[config.mk]
export PLATFORM = asap7
export DESIGN_NAME = seq_phasor_scheduler_flat
export DESIGN_NICKNAME = d
export VERILOG_FILES = /design/src/rtl/seq_phasor_scheduler_pkg.sv /design/src/rtl/seq_phasor_scheduler_if.sv /design/src/rtl/seq_phasor_scheduler_sample_timer.sv /design/src/rtl/seq_phasor_scheduler.sv /design/src/flat_wrapper.sv
export SDC_FILE = /design/constraint.sdc
export NUM_CORES = 1
export LEC_CHECK = 0
export BUFFER_PORTS_ARGS = -buffer_cell BUFx4_ASAP7_75t_R
export CAP_MARGIN = 10
export CORE_MARGIN = 1
export CORE_UTILIZATION = 54
export CORNER = BC
export CTS_BUF_LIST = BUFx8_ASAP7_75t_R
export DETAILED_ROUTE_END_ITERATION = 7
export GPL_TIMING_DRIVEN = 0
export PLACE_DENSITY = 0.83
export SKIP_CTS_REPAIR_TIMING = 1
export SYNTH_ARGS = -nofsm -noshare
export SYNTH_HDL_FRONTEND = slang
export SYNTH_HIERARCHICAL = 1
export SYNTH_MINIMUM_KEEP_SIZE = 0
export SYNTH_SLANG_ARGS = --single-unit
[constraint.sdc]
# times in ps, capacitances in fF
create_clock -name clk -period 204 [get_ports clk]
set_input_delay 0 -clock clk [delete_from_list [all_inputs] [get_ports clk]]
set_output_delay 0 -clock clk [all_outputs]
set_load 2 [all_outputs]
[src/rtl/seq_phasor_scheduler_pkg.sv]
// Shared types and constants for the sequence phasor scheduler.
// Channel codes, FSM state encoding and default datapath widths.
package seq_sched_pkg;

    localparam int unsigned DEFAULT_AW = 14;
    localparam int unsigned DEFAULT_PW = 16;
    localparam int unsigned DEFAULT_KW = 8;

    typedef logic [1:0] ch_t;

    localparam ch_t CH_ZERO = 2'd0;
    localparam ch_t CH_POS  = 2'd1;
    localparam ch_t CH_NEG  = 2'd2;

    typedef enum logic [1:0] {
        StIdle,
        StIssue,
        StWait,
        StStore
    } state_e;

endpackage

[src/rtl/seq_phasor_scheduler_if.sv]
// Engine handshake and tagged-result bus between the scheduler and the shared
// phasor engine / result consumer.
interface seq_phasor_scheduler_if
    import seq_sched_pkg::*;
#(
    parameter int unsigned AW = DEFAULT_AW,
    parameter int unsigned PW = DEFAULT_PW
);
    logic          eng_start;
    ch_t           eng_sel;
    logic          eng_done;
    logic [AW-1:0] eng_amp;
    logic [PW-1:0] eng_phase;

    logic          res_valid;
    ch_t           res_sel;
    logic [AW-1:0] res_amp;
    logic [PW-1:0] res_phase;
    logic          res_err;

    modport master (
        output eng_start, eng_sel,
        input  eng_done, eng_amp, eng_phase,
        output res_valid, res_sel, res_amp, res_phase, res_err
    );

    modport slave (
        input  eng_start, eng_sel,
        output eng_done, eng_amp, eng_phase,
        input  res_valid, res_sel, res_amp, res_phase, res_err
    );
endinterface

[src/rtl/seq_phasor_scheduler_sample_timer.sv]
// Decimated sample strobe, sample index k and window-wrap pulse.
// k and win_done update on the same edge that raises sample_stb.
module seq_sample_timer #(
    parameter int unsigned DECIM     = 2,
    parameter int unsigned N_SAMPLES = 200,
    parameter int unsigned KW        = 8
) (
    input  logic          clk,
    input  logic          rst,
    input  logic          en,
    output logic          sample_stb,
    output logic [KW-1:0] k,
    output logic          win_done
);
    localparam int unsigned CW = (DECIM > 2) ? $clog2(DECIM) : 1;
    localparam logic [CW-1:0] CntLast = CW'(DECIM - 1);
    localparam logic [KW-1:0] KLast   = KW'(N_SAMPLES - 1);

    logic [CW-1:0] cnt_q;
    logic [KW-1:0] k_q;
    logic          stb_q;
    logic          win_q;

    always_ff @(posedge clk or posedge rst) begin
        if (rst) begin
            cnt_q <= '0;
            k_q   <= '0;
            stb_q <= 1'b0;
            win_q <= 1'b0;
        end else begin
            stb_q <= 1'b0;
            win_q <= 1'b0;
            if (en) begin
                if (cnt_q == CntLast) begin
                    cnt_q <= '0;
                    stb_q <= 1'b1;
                    if (k_q == KLast) begin
                        k_q   <= '0;
                        win_q <= 1'b1;
                    end else begin
                        k_q <= k_q + KW'(1);
                    end
                end else begin
                    cnt_q <= cnt_q + CW'(1);
                end
            end
        end
    end

    assign sample_stb = stb_q;
    assign k          = k_q;
    assign win_done   = win_q;
endmodule

[src/rtl/seq_phasor_scheduler.sv]
// Shares one phasor engine among the zero/pos/neg channels once per window.
// Optional engine watchdog: define SEQ_SCHED_TIMEOUT_EN.
module seq_phasor_scheduler
    import seq_sched_pkg::*;
#(
    parameter int unsigned DECIM     = 2,
    parameter int unsigned N_SAMPLES = 200,
    parameter int unsigned KW        = DEFAULT_KW,
    parameter int unsigned AW        = DEFAULT_AW,
    parameter int unsigned PW        = DEFAULT_PW,
    parameter int unsigned TIMEOUT   = 255
) (
    input  logic                    clk,
    input  logic                    rst,
    input  logic                    en,
    input  logic                    clr_overrun,
    output logic                    sample_stb,
    output logic [KW-1:0]           k,
    output logic                    win_done,
    output logic                    busy,
    output logic                    overrun,
    seq_phasor_scheduler_if.master  eng_bus
);
    state_e        state_q;
    ch_t           ch_q;
    logic          eng_start_q;
    ch_t           eng_sel_q;
    logic          res_valid_q;
    ch_t           res_sel_q;
    logic [AW-1:0] res_amp_q;
    logic [PW-1:0] res_phase_q;
    logic          overrun_q;

    seq_sample_timer #(
        .DECIM     (DECIM),
        .N_SAMPLES (N_SAMPLES),
        .KW        (KW)
    ) u_timer (
        .clk        (clk),
        .rst        (rst),
        .en         (en),
        .sample_stb (sample_stb),
        .k          (k),
        .win_done   (win_done)
    );

`ifdef SEQ_SCHED_TIMEOUT_EN
    localparam int unsigned TW = $clog2(TIMEOUT + 1);
    logic [TW-1:0] wait_cnt_q;
    logic          res_err_q;
`endif

    always_ff @(posedge clk or posedge rst) begin
        if (rst) begin
            state_q     <= StIdle;
            ch_q        <= CH_ZERO;
            eng_start_q <= 1'b0;
            eng_sel_q   <= CH_ZERO;
            res_valid_q <= 1'b0;
            res_sel_q   <= CH_ZERO;
            res_amp_q   <= '0;
            res_phase_q <= '0;
            overrun_q   <= 1'b0;
`ifdef SEQ_SCHED_TIMEOUT_EN
            wait_cnt_q  <= '0;
            res_err_q   <= 1'b0;
`endif
        end else begin
            eng_start_q <= 1'b0;
            res_valid_q <= 1'b0;
            // A window arriving mid-pass is dropped; setting beats clearing.
            if (win_done && (state_q != StIdle)) begin
                overrun_q <= 1'b1;
            end else if (clr_overrun) begin
                overrun_q <= 1'b0;
            end
            case (state_q)
                StIdle: begin
                    if (win_done) begin
                        ch_q        <= CH_ZERO;
                        eng_sel_q   <= CH_ZERO;
                        eng_start_q <= 1'b1;
                        state_q     <= StIssue;
                    end
                end
                StIssue: begin
`ifdef SEQ_SCHED_TIMEOUT_EN
                    wait_cnt_q <= '0;
`endif
                    state_q <= StWait;
                end
                StWait: begin
                    if (eng_bus.eng_done) begin
                        res_amp_q   <= eng_bus.eng_amp;
                        res_phase_q <= eng_bus.eng_phase;
                        res_sel_q   <= ch_q;
                        res_valid_q <= 1'b1;
                        state_q     <= StStore;
`ifdef SEQ_SCHED_TIMEOUT_EN
                        res_err_q   <= 1'b0;
                    end else if (wait_cnt_q == TW'(TIMEOUT - 1)) begin
                        res_amp_q   <= '0;
                        res_phase_q <= '0;
                        res_sel_q   <= ch_q;
                        res_valid_q <= 1'b1;
                        res_err_q   <= 1'b1;
                        state_q     <= StStore;
                    end else begin
                        wait_cnt_q <= wait_cnt_q + TW'(1);
`endif
                    end
                end
                StStore: begin
                    if (ch_q == CH_NEG) begin
                        state_q <= StIdle;
                    end else begin
                        ch_q        <= ch_q + 2'd1;
                        eng_sel_q   <= ch_q + 2'd1;
                        eng_start_q <= 1'b1;
                        state_q     <= StIssue;
                    end
                end
                default: state_q <= StIdle;
            endcase
        end
    end

    assign eng_bus.eng_start = eng_start_q;
    assign eng_bus.eng_sel   = eng_sel_q;
    assign eng_bus.res_valid = res_valid_q;
    assign eng_bus.res_sel   = res_sel_q;
    assign eng_bus.res_amp   = res_amp_q;
    assign eng_bus.res_phase = res_phase_q;
`ifdef SEQ_SCHED_TIMEOUT_EN
    assign eng_bus.res_err   = res_err_q;
`else
    assign eng_bus.res_err   = 1'b0;
`endif
    assign busy    = (state_q != StIdle);
    assign overrun = overrun_q;
endmodule

[src/flat_wrapper.sv]
// flat-port wrapper written by rule: the top's interface ports become plain ports
module seq_phasor_scheduler_flat import seq_sched_pkg::*;
#(
    parameter int unsigned DECIM     = 2,
    parameter int unsigned N_SAMPLES = 200,
    parameter int unsigned KW        = DEFAULT_KW,
    parameter int unsigned AW        = DEFAULT_AW,
    parameter int unsigned PW        = DEFAULT_PW,
    parameter int unsigned TIMEOUT   = 255
)
  (clk, rst, en, clr_overrun, sample_stb, k, win_done, busy, overrun, eng_bus_eng_start, eng_bus_eng_sel, eng_bus_eng_done, eng_bus_eng_amp, eng_bus_eng_phase, eng_bus_res_valid, eng_bus_res_sel, eng_bus_res_amp, eng_bus_res_phase, eng_bus_res_err);
  seq_phasor_scheduler_if #(.AW(AW), .PW(PW)) eng_bus_i ();
  input  logic clk;
  input  logic rst;
  input  logic en;
  input  logic clr_overrun;
  output logic sample_stb;
  output logic [KW-1:0] k;
  output logic win_done;
  output logic busy;
  output logic overrun;
  output wire logic [$bits(eng_bus_i.eng_start)-1:0] eng_bus_eng_start;
  output wire logic [$bits(eng_bus_i.eng_sel)-1:0] eng_bus_eng_sel;
  input wire logic [$bits(eng_bus_i.eng_done)-1:0] eng_bus_eng_done;
  input wire logic [$bits(eng_bus_i.eng_amp)-1:0] eng_bus_eng_amp;
  input wire logic [$bits(eng_bus_i.eng_phase)-1:0] eng_bus_eng_phase;
  output wire logic [$bits(eng_bus_i.res_valid)-1:0] eng_bus_res_valid;
  output wire logic [$bits(eng_bus_i.res_sel)-1:0] eng_bus_res_sel;
  output wire logic [$bits(eng_bus_i.res_amp)-1:0] eng_bus_res_amp;
  output wire logic [$bits(eng_bus_i.res_phase)-1:0] eng_bus_res_phase;
  output wire logic [$bits(eng_bus_i.res_err)-1:0] eng_bus_res_err;
  assign eng_bus_eng_start = eng_bus_i.eng_start;
  assign eng_bus_eng_sel = eng_bus_i.eng_sel;
  assign eng_bus_i.eng_done = eng_bus_eng_done;
  assign eng_bus_i.eng_amp = eng_bus_eng_amp;
  assign eng_bus_i.eng_phase = eng_bus_eng_phase;
  assign eng_bus_res_valid = eng_bus_i.res_valid;
  assign eng_bus_res_sel = eng_bus_i.res_sel;
  assign eng_bus_res_amp = eng_bus_i.res_amp;
  assign eng_bus_res_phase = eng_bus_i.res_phase;
  assign eng_bus_res_err = eng_bus_i.res_err;
  seq_phasor_scheduler #(.DECIM(DECIM), .N_SAMPLES(N_SAMPLES), .KW(KW), .AW(AW), .PW(PW), .TIMEOUT(TIMEOUT)) u_core (.clk(clk), .rst(rst), .en(en), .clr_overrun(clr_overrun), .sample_stb(sample_stb), .k(k), .win_done(win_done), .busy(busy), .overrun(overrun), .eng_bus(eng_bus_i));
endmodule
==> results of run 1 <==
-- registers in the layout, indices dropped and copies added, names as in the netlist --
name and flops:
u_core/u_timer/cnt_q 1, u_core/eng_bus.res_phase 16, u_core/eng_bus.res_sel 2, u_core/eng_bus.res_valid 1, u_core/state_q 2, u_core/u_timer/k 8, u_core/eng_bus.eng_sel 2, u_core/overrun 1
u_core/u_timer/win_done 1, u_core/eng_bus.res_amp 14, u_core/eng_bus.eng_start 1, u_core/u_timer/sample_stb 1
-- layout make-up --
cell class	count	area, sq um
flip-flops and latches	50	19.0
fillers	333	14.3
multi-input cells	108	12.1
repair buffers	106	10.1
inverters	88	3.94
tie cells	51	2.23
plain buffers	16	1.92
well taps	60	1.75
clock buffers	6	1.05
clock inverters	2	0.102
-- how the worst min path moves through the flow --
stage / start / end / slack, ps / cells after the start
after CTS: rst / u_core/u_timer/k[6] / -18 / 2
after global placement: rst / u_core/u_timer/k[6] / 20 / 2
after global routing: eng_bus_eng_phase[1] / u_core/eng_bus.res_phase[1] / 0.1 / 4
final: eng_bus_eng_amp[9] / u_core/eng_bus.res_amp[9] / -1 / 4
after floorplan: rst / u_core/u_timer/cnt_q / -0.4 / 1
after detailed placement: rst / u_core/u_timer/k[6] / 21 / 2
-- stage by stage --
step | utilization | hold WS, ps | cells | worst slack, ps | instance area (sq um)
global route | 0.785 | 0.115 | 487 | 38.7 | 52.2
finish | 0.785 | -1.32 | 487 | 42.4 | 52.2
detailed placement | 0.741 | 20.9 | 455 | 46.3 | 49.3
CTS | 0.758 | -18.1 | 463 | 43.6 | 50.4
global placement | 0.741 | 20.2 | 455 | 46.5 | 49.3
floorplan | - | -0.418 | 313 | 53.7 | 39.1
-- metal layers --
metal	GRT usage	vias up
M4	0.0251	55
M7	0	-
M2	0.178	1484
M6	0	0
M5	0.0405	0
M1	-	1094
M3	0.179	185
-- kinds of logic after synthesis --
family | share of synthesized area
compound gates | 0.135
xor+xnor | 0.0303
other cells | 0.00354
buf+inv | 0.158
simple gates | 0.162
flops | 0.512
-- Yosys cell counts --
library cell | n | area (sq um)
INVx1 | 83 | 3.63
DFFASRHQNx1 | 50 | 19.0
AND4x1 | 32 | 3.27
AOI21x1 | 32 | 3.73
BUFx2 | 8 | 0.583
XNOR2x2 | 6 | 0.962
AND3x1 | 5 | 0.437
OR3x1 | 5 | 0.437
AO21x1 | 4 | 0.350
INVx2 | 4 | 0.233
NOR2x1 | 4 | 0.350
BUFx12f | 3 | 0.787
BUFx3 | 3 | 0.262
OA21x2 | 3 | 0.306
AND3x2 | 2 | 0.204
BUFx6f | 2 | 0.292
NAND2x1 | 2 | 0.175
OA211x2 | 2 | 0.233
OR4x1 | 2 | 0.204
TIEHIx1 | 2 | 0.0875
AND2x2 | 1 | 0.0875
AND2x4 | 1 | 0.146
AND5x2 | 1 | 0.292
AO22x1 | 1 | 0.131
AO31x2 | 1 | 0.233
INVx3 | 1 | 0.0729
NAND3x1 | 1 | 0.160
OR4x2 | 1 | 0.117
OR5x1 | 1 | 0.117
TIELOx1 | 1 | 0.0437
XOR2x2 | 1 | 0.160
-- worst min-delay path, stage by stage --
cell	delay, ps
BUFx4	15
INVx1	5
AND4x1	21
AOI21x1	6
-- power groups by stage --
stage	Sequential, mW	Clock [mW]	Combinational [mW]
4_1_cts	0.777	0.254	1.07
5_1_grt	0.789	0.261	1.12
3_5_place_dp	0.787	0	1.07
6_report	0.777	0.252	1.07
3_3_place_gp	0.781	0	1.05
2_1_floorplan	0.767	0	0.697
-- layout by cell type (no fill, tap or decap), types with 4 or more instances in the layout --
master       instances
AND3x1               5
AND4x1              32
AO21x1               4
AOI21x1             32
BUFx2               32
BUFx4               82
BUFx8                6
DFFASRHQNx1         50
INVx1               84
INVx2                5
NOR2x1               4
OR3x1                5
TIEHIx1             50
XNOR2x2              6
==> results, run 1 <==
- The start point of the critical path is u_core/u_timer/k[0].
- After layout, the minimum clock period comes to 162 ps.
- The number of ports placed on the die boundary is 84.
- Traced cell by cell, the critical path runs through OR5x1, OR4x2, INVx1.
- The clock passes through at most 2 buffers.
- In this run the remaining antenna-violating nets after routing total 0.
- The TritonCTS clock tree is done.
- The detailed router placed 2,818 vias in this run.
- The worst setup path is launched from a flop.
- Data arrives at the worst endpoint at 185 ps.
- After detailed routing, the average wire length per cell comes to 1.53 um.
- The share of total power dissipated in combinational logic is 0.511.
- The internal portion of the total power is 1.34 mW.
- The routed via count divided by cell count is 5.79.
- The final total power is 2.10 mW.
- The register share of total power is 0.370.
- The number of clock buffers inserted by TritonCTS is 5.
- The post-synthesis instance area is 37.0 sq um.
- After detailed routing, no signal wire sits above M5.
- The number of cell rows is 30.
- The number of distinct standard cells referenced by the synthesized netlist is 31.
- The length of routed M4 wiring is 65 um.
- In this run the critical register-to-register path is captured at u_core/u_timer/win_done.
- From bottom edge to top edge, the die measures 10.3 um.
- The worst reg2reg path startpoint is u_core/u_timer/k[0].
- The post-route M2 wirelength is 248 um.
- The number of detailed-route iterations in the first pass is 3.
- The tool flagged a number of max-cap violations equal to 0.
- The number of violations reported at the end of detailed-routing iteration 0 is 48.
- The synthesized area per cell is 0.140 sq um.
- The category of the most critical setup path is flop to flop.
- The number of cells on the worst reg-to-reg path is 3.
- The placed wire-length estimate is 571 um.
- During synthesis, Yosys emitted a total of 34 warnings.
- Counting buffers and inverters, the worst setup path is 3 cells deep.
- The remaining global-route overflow is 0.
- The largest net degree at the start of global routing is 40.
- In this run the worst hold path is classified as primary input to flop.
- The static leakage is 27.5 nW.
- The headroom to the max-slew limit is 0.204.
- Of the available clock period, the critical path in the final layout requires 0.792.
- The number of hold violations in the final report is 5.
- The highest ir drop seen on vdd is 10.6 mV.
- Of all nets on the critical path, the largest fanout is 4.
- The number of diodes added for antenna fixing is 0.
- The number of global-route vias before repair is 2,697.
- The H-tree generated during clock tree synthesis spans 2 levels.
- The final max-slew violation count is 0.
- The global-route wire length before repair is 1210 um.
- The transition time at the pin with the least slew margin is 255 ps.
- The clock root buffer master is BUFx8.
- The run finished, with violations left.
- The element type at the critical path end is a flop.
- The share of total power dissipated in the clock network is 0.120.
- The cell area power density is 40,300 nW/um^2.
- The required arrival time at the worst endpoint is 227 ps.
- In this design, the stage delay of the slowest critical-path cell is 53 ps.
- The final reports fail on negative hold slack.
- The fmax is 6.19 GHz.
- The final layout net count is 461.
- The total clock sinks is 50.
- Setup repair after global routing left no endpoint under its margin.
- For this run, the register share of the synthesized area comes to 0.512.
- The number of buffer and inverter stages on the critical path is 1.
- At the later pin of the worst-skew pair, clock insertion delay measures 37 ps.
- In this run the tool buffered the top-level ports with 82 buffer cells.
- The routed wire length on M3 is 390 um.
- The net switching power figure is 766 uW.
- The share of layout cells above drive strength 1 is 0.358.
- The library cell contributing the largest single delay on the critical path is DFFASRHQNx1.
- The remaining routing DRC violations is 0.
- The sum of routed wire length over all layers is 747 um.
- On the final layout, the worst hold slack is -1.32 ps.
- The die covers 106 sq um.
- Routability-driven placement finished with a final weighted congestion of 0.524.
- The final sum of negative setup slack is 0 ps.
- The minimum setup slack among reg-to-reg paths is 42 ps.
- Across every metal layer, demand over resource in global routing totals 0.0862.
- The initial core utilization is 0.557.
- The synthesized design contains 50 register bits.
- The core region area is 66.5 sq um.
- The area growth from synthesis to final layout is 40.8%.
- Following the worst setup path forward leads to its endpoint at u_core/u_timer/win_done.
- Of the total power, the share spent switching nets is 0.364.
- The final count of negative-setup-slack endpoints is 0.
- On the critical path the largest part of the delay comes from simple AND/OR/NAND/NOR gates.
- Between clock sinks in the finished design, the worst skew comes to 2.41 ps.
- The width of the chip is 10.3 um.
- The CTS clock-pin slew for the worst setup and hold paths is 14 ps.
- Synthesis produced a netlist whose cell count is 265.
Power figures use the tool's default switching activity.
==> run 2: changes to the inputs <==
==> constraint.sdc (replaced) <==
# times in ps, capacitances in fF
create_clock -name clk -period 160 [get_ports clk]
set_input_delay 0 -clock clk [delete_from_list [all_inputs] [get_ports clk]]
set_output_delay 0 -clock clk [all_outputs]
set_load 2 [all_outputs]
==> results, run 2 (synthesis gave the netlist of run 1 again) <==
- The path class of the tightest hold or removal check is primary input to flop.
- The worst-path maximum fanout is 4.
- The required arrival time at the worst endpoint is 183 ps.
- STA classifies the critical path endpoint as a flop.
- The maximum root-to-sink buffer count is 2.
- Routability-driven placement finished with a final weighted congestion of 0.524.
- The routed via count divided by cell count is 5.80.
- Summed over all layers, the routed wires come to 753 um.
- In the global route stage, overall resource usage came out at 0.0862.
- The count of input and output buffers is 82.
- The clock root buffer master is BUFx8.
- The largest stage delay on the critical path is 52 ps.
- The overall die height is 10.3 um.
- The final count of negative-setup-slack endpoints is 0.
- In this run the core area contains 30 standard-cell rows.
- The area growth from synthesis to layout is 41.3%.
- Setup repair after global routing could not meet its margin everywhere.
- The remaining global-route overflow is 0.
- The placed wire-length estimate is 571 um.
- The library cell used most frequently in the layout, excluding fill and tap cells, is INVx1.
- In this run the remaining antenna-violating nets after routing total 0.
- The core region is 66.5 sq um.
- In the layout the commonest cells are 84 x INVx1, 82 x BUFx4, 50 x DFFASRHQNx1, 50 x TIEHIx1.
- The final layout net count is 463.
- The detailed-route via count is 2,838.
- From left edge to right edge, the die measures 10.3 um.
- The critical path is of the flop to flop type.
- After detailed routing, the average wire length per cell comes to 1.54 um.
- The initial core utilization is 0.557.
- The TritonCTS clock tree is done.
- The highest ir drop seen on vdd is 13.5 mV.
- The number of clock buffers added by TritonCTS is 5.
- The flip-flop count of the largest register, all copies and words added is 16.
- The number of hold violations in the final report is 5.
- The detailed router finished its first iteration with 41 violations.
- For this run, design rule violations remaining after detail routing come to 0.
- The number of global-route vias before repair was 2,697.
- The final standard cell utilization of the core is 0.787.
- The library cell contributing the largest single delay on the critical path is DFFASRHQNx1.
- The number of detailed-route iterations in the first pass is 3.
- The shortest clock period the worst path allows after layout is 158 ps.
- The H-tree depth is 2.
- The fmax is 6.31 GHz.
- The total clock sinks is 50.
- Clock skew on the completed layout was measured at 2.33 ps.
- The cell area power density is 51,500 nW/um^2.
- The largest net degree at the start of global routing is 40.
- Of the available clock period, the critical path in the final layout requires 0.990.
- 84 I/O pins were placed.
- The layout has 328 filler cells.
- The CTS clock-pin slew for the worst setup and hold paths is 14 ps.
- The multi-input combinational cell area is 12.1 sq um.
- For the worst-skew pair, the clock arrives at the later sink with an insertion delay of 37 ps.
- The first global-routing pass estimated 1210 um of wire.
- Across the whole layout, storage elements account for 19.0 sq um.
- In this run the tightest slew margin relative to its limit is 0.196.
- The tightest hold margin is -1.56 ps.
- STA classifies the critical path startpoint as a flop.
- The count of max-cap constraint violations is 0.
- The number of diodes added for antenna fixing is 0.
- The run finished, with violations left.
- The share of layout cells above drive strength 1 is 0.361.
- The checks that failed: negative hold slack.
- The final max-slew violation count is 0.
- The critical path goes through OR5x1, OR4x2, INVx1.
- For this design the static power due to leakage is 27.6 nW.
- At the pin with the least slew margin, the transition time is 257 ps.
- The data arrival time at the worst-slack endpoint is 182 ps.
- The die covers 106 sq um.
==> run 2: layer usage <==
layer	track usage	wire length, um	vias up
M7	0	0	-
M6	0	0	0
M5	0.0405	43	0
M4	0.0251	68	50
M3	0.179	392	205
M2	0.178	248	1485
M1	-	-	1098
==> run 2: through the flow <==
stage	TNS (ps)	cells	total power, mW	instance area, sq um	setup slack, ps
final	0	489	2.69	52.3	1.59
after global routing	-1.16	489	2.78	52.3	-1.16
after CTS	-0.367	463	2.68	50.4	-0.367
after detailed placement	0	455	2.36	49.3	2.29
after global placement	0	455	2.34	49.3	2.53
after floorplan	0	313	1.87	39.1	9.70
==> run 2: cell type report <==
| type | count | share of cell area |
|---|---|---|
| Buffer | 16 | 0.0368 |
| Clock buffer | 6 | 0.0201 |
| Clock inverter | 2 | 0.00195 |
| Inverter | 88 | 0.0752 |
| Multi-Input combinational cell | 108 | 0.231 |
| Sequential cell | 50 | 0.362 |
| Tap cell | 60 | 0.0334 |
| Tie cell | 51 | 0.0426 |
| Timing Repair Buffer | 108 | 0.197 |
==> run 2: critical path, delay by kind of cell (launching register included) <==
kind | cells | cell delay [ps]
buffers and inverters | 1 | 9
DFF | 1 | 52
and+or+nand+nor | 2 | 82
==> run 2: final timing paths <==
kind / end / depth (start not counted) / slack (ps) / from
worst max-delay path: u_core/u_timer/win_done / 3 / 2 / u_core/u_timer/k[0]
worst min-delay path: u_core/eng_bus.res_amp[9] / 4 / -2 / eng_bus_eng_amp[9]
worst max register to register: u_core/u_timer/win_done / 3 / 2 / u_core/u_timer/k[0]
worst min register to register: u_core/eng_bus.res_phase[7] / 1 / 39 / u_core/eng_bus.res_phase[7]
max in group asynchronous: u_core/eng_bus.res_phase[15] / 3 / 75 / rst
min in group asynchronous: u_core/u_timer/k[6] / 4 / 5 / rst
==> run 2: where the power goes <==
part | switching (mW) | leakage [nW] | total (mW) | internal (mW)
registers | 0.191 | 5.98 | 0.988 | 0.797
clock network | 0.148 | 0.962 | 0.321 | 0.173
logic | 0.642 | 20.7 | 1.39 | 0.744
==> run 3: changes to the inputs <==
--- a/config.mk
+++ b/config.mk
@@ -7,13 +7,15 @@
 export LEC_CHECK = 0
 export BUFFER_PORTS_ARGS = -buffer_cell BUFx4_ASAP7_75t_R
 export CAP_MARGIN = 10
+export CELL_PAD_IN_SITES_DETAIL_PLACEMENT = 1
+export CELL_PAD_IN_SITES_GLOBAL_PLACEMENT = 1
 export CORE_MARGIN = 1
-export CORE_UTILIZATION = 54
+export CORE_UTILIZATION = 42
 export CORNER = BC
 export CTS_BUF_LIST = BUFx8_ASAP7_75t_R
 export DETAILED_ROUTE_END_ITERATION = 7
 export GPL_TIMING_DRIVEN = 0
-export PLACE_DENSITY = 0.83
+export PLACE_DENSITY_LB_ADDON = 0.1
 export SKIP_CTS_REPAIR_TIMING = 1
 export SYNTH_ARGS = -nofsm -noshare
 export SYNTH_HDL_FRONTEND = slang
==> results, run 3 (synthesis gave the netlist of run 1 again) <==
- The flow ran to the end, but the final reports show violations.
- The checks that failed: negative hold slack.
- Data on the critical path arrives at its endpoint at 180 ps.
- Together, buffers and inverters on the worst path number 0.
- Grouping stages by cell kind, the critical path spends the most delay in simple AND/OR/NAND/NOR gates.
- The number of cell rows is 34.
- The detail route stage leaves a number of antenna-violating nets equal to 0.
- The remaining global-route overflow is 0.
- The sum of routed wire length over all layers is 819 um.
- The remaining routing DRC violations is 0.
- The worst register-to-register path ends at u_core/u_timer/k[7].
- Headroom to the max-slew limit came out at 0.585.
- The die is 11.4 um tall.
- The TritonCTS clock tree is done.
- The share of layout cells above drive strength 1 is 0.372.
- The initial core utilization is 0.432.
- The number of violations reported at the end of detailed-routing iteration 0 is 59.
- The number of hold violations in the final report is 4.
- Wire segments on M3 add up to 402 um in the final route.
- Leaving out fill and tap cells, the most frequent cells in the layout are 85 x INVx1, 82 x BUFx4, 50 x DFFASRHQNx1, 50 x TIEHIx1, 41 x BUFx2.
- The number of diodes added for antenna fixing is 0.
- The maximum root-to-sink buffer count is 2.
- The clock network latency to the later pin of the worst-skew pair is 37 ps.
- The type of the worst min-delay path is primary input to flop.
- Across all register-to-register paths, the minimum setup slack is 3 ps.
- The required arrival time at the worst endpoint is 183 ps.
- The clock root buffer master is BUFx8.
- The clock period could shrink to 157 ps.
- The final count of negative-setup-slack endpoints is 0.
- The total clock sinks is 50.
- The ratio of final minimum period to clock period is 0.979.
- The worst min-delay path startpoint is eng_bus_eng_amp[13].
- Compared with the post-synthesis result, the final layout area differs by 43.9%.
- The final sum of negative setup slack is 0 ps.
- Leaving out fill and tap cells, the most frequent cell in the layout is INVx1.
- For this design the ratio of total power to cell area is 50,100 nW/um^2.
- The flip-flop count of the largest register, all copies and words added is 16.
- The width of the chip is 11.4 um.
- The placed wire-length estimate is 609 um.
- The tightest hold margin is -1.76 ps.
- The depth of the worst register-to-register path is 4.
- The worst setup path is launched from a flop.
- Along the worst hold path, the cell count comes to 4.
- The largest stage delay on the critical path is 51 ps.
- The final max-slew violation count is 0.
- The count of max-cap constraint violations is 0.
- The highest layer touched by signal routing is M5.
- Counting buffers and inverters, the worst setup path is 4 cells deep.
- The signal on the critical path passes through NOR2x1, AND5x2, AO31x2, AND3x2.
- The category of the most critical setup path is flop to flop.
- In this run the critical register-to-register path is launched from u_core/u_timer/k[0].
- The number of fill cells in the layout is 684.
- The final standard cell utilization of the core is 0.622.
- The static leakage is 28.1 nW.
- In this run the standard cell core region covers 85.8 sq um.
- The total die area is 130 sq um.
- The global placer's final weighted congestion is 0.524.
- The CTS clock-pin slew for the worst setup and hold paths is 13 ps.
- The element type at the critical path end is a flop.
- Entering global routing, the biggest net connects 40 pins.
- The worst-path maximum fanout is 5.
- The length of routed M4 wiring is 84 um.
- The fmax is 6.38 GHz.
- Before antenna repair, the detailed router went through 3 iterations.
- The detailed router put a total of 289 um of wire on M2.
- In this run, CTS created clock tree buffers numbering 5.
- At the pin with the least slew margin, the transition time is 133 ps.
- Setup repair after global routing left no endpoint under its margin.
- During I/O placement, the number of pins put on the boundary was 84.
- For this run, the post-layout net count is 473.
- The slowest stage of the critical path belongs to the cell DFFASRHQNx1.
- The number of global-route vias before repair is 2,809.
- The path with the worst hold slack has its endpoint at u_core/eng_bus.res_amp[13].
- After detailed routing, the average wire length per cell comes to 1.62 um.
- The first global-routing pass estimated 1270 um of wire.
- The detailed-route via count is 2,864.
- The overall fraction of global-route tracks in use is 0.0769.
- The H-tree was split into 2 levels.
- Using the TritonRoute via totals, the vias-per-cell ratio works out to 5.66.
- IR analysis of the VDD net gives a maximum drop of 10.5 mV.
- The final worst clock skew is 1.94 ps.
- The count of input and output buffers is 82.
## run 3: cell types whose count changed in the layout (fill, tap and decap cells not counted)
| cell | change |
|---|---|
| BUFx2 | +9 |
| BUFx12f | +1 |
| BUFx8 | -1 |
| INVx1 | +1 |
| INVx2 | -1 |
## run 3: through the flow
step | power (mW) | area, sq um | cells | worst slack [ps] | hold WS (ps)
after CTS | 2.66 | 50.5 | 470 | 0.470 | -18.1
after global routing | 2.77 | 53.3 | 506 | 0.180 | -1.25
after detailed placement | 2.37 | 49.5 | 463 | 2.59 | 21.7
after floorplan | 1.87 | 39.1 | 313 | 9.70 | -0.418
after global placement | 2.34 | 49.5 | 463 | 1.97 | 21.5
final | 2.67 | 53.3 | 506 | 3.33 | -1.76
## run 3: worst max path at each step
stage / startpoint / to
finish: u_core/u_timer/k[0] / u_core/u_timer/k[7]
detailed placement: u_core/u_timer/k[0] / u_core/u_timer/win_done
CTS: u_core/u_timer/k[0] / u_core/u_timer/k[7]
global route: u_core/u_timer/k[0] / u_core/u_timer/k[6]
floorplan: u_core/u_timer/k[0] / u_core/u_timer/win_done
global placement: u_core/u_timer/k[0] / u_core/u_timer/win_done
## run 3: final cells by class
class                   count  area (sq um)  area share
clock buffers               5         0.875      0.0164
repair buffers            118          11.2       0.210
tie cells                  51          2.23      0.0418
well taps                  68          1.98      0.0372
plain buffers              16          1.92      0.0361
clock inverters             2        0.0875     0.00164
flip-flops and latches     50          19.0       0.356
multi-input cells         108          12.1       0.227
inverters                  88          3.94      0.0739
## run 3: tightest hold or removal path, cell delays in order
cell and delay, ps:
BUFx4 15, INVx1 6, AND4x1 20, AOI21x1 6
## run 3: per-layer routing
| metal | up-vias | global-route usage |
|---|---|---|
| M7 | - | 0 |
| M6 | 0 | 0 |
| M5 | 0 | 0.0338 |
| M4 | 47 | 0.0335 |
| M3 | 154 | 0.154 |
| M2 | 1546 | 0.158 |
| M1 | 1117 | - |
## run 3: power by group
group / total, mW / internal (mW) / switching, mW
clock: 0.292 / 0.145 / 0.147
combinational: 1.39 / 0.751 / 0.641
sequential: 0.989 / 0.796 / 0.193
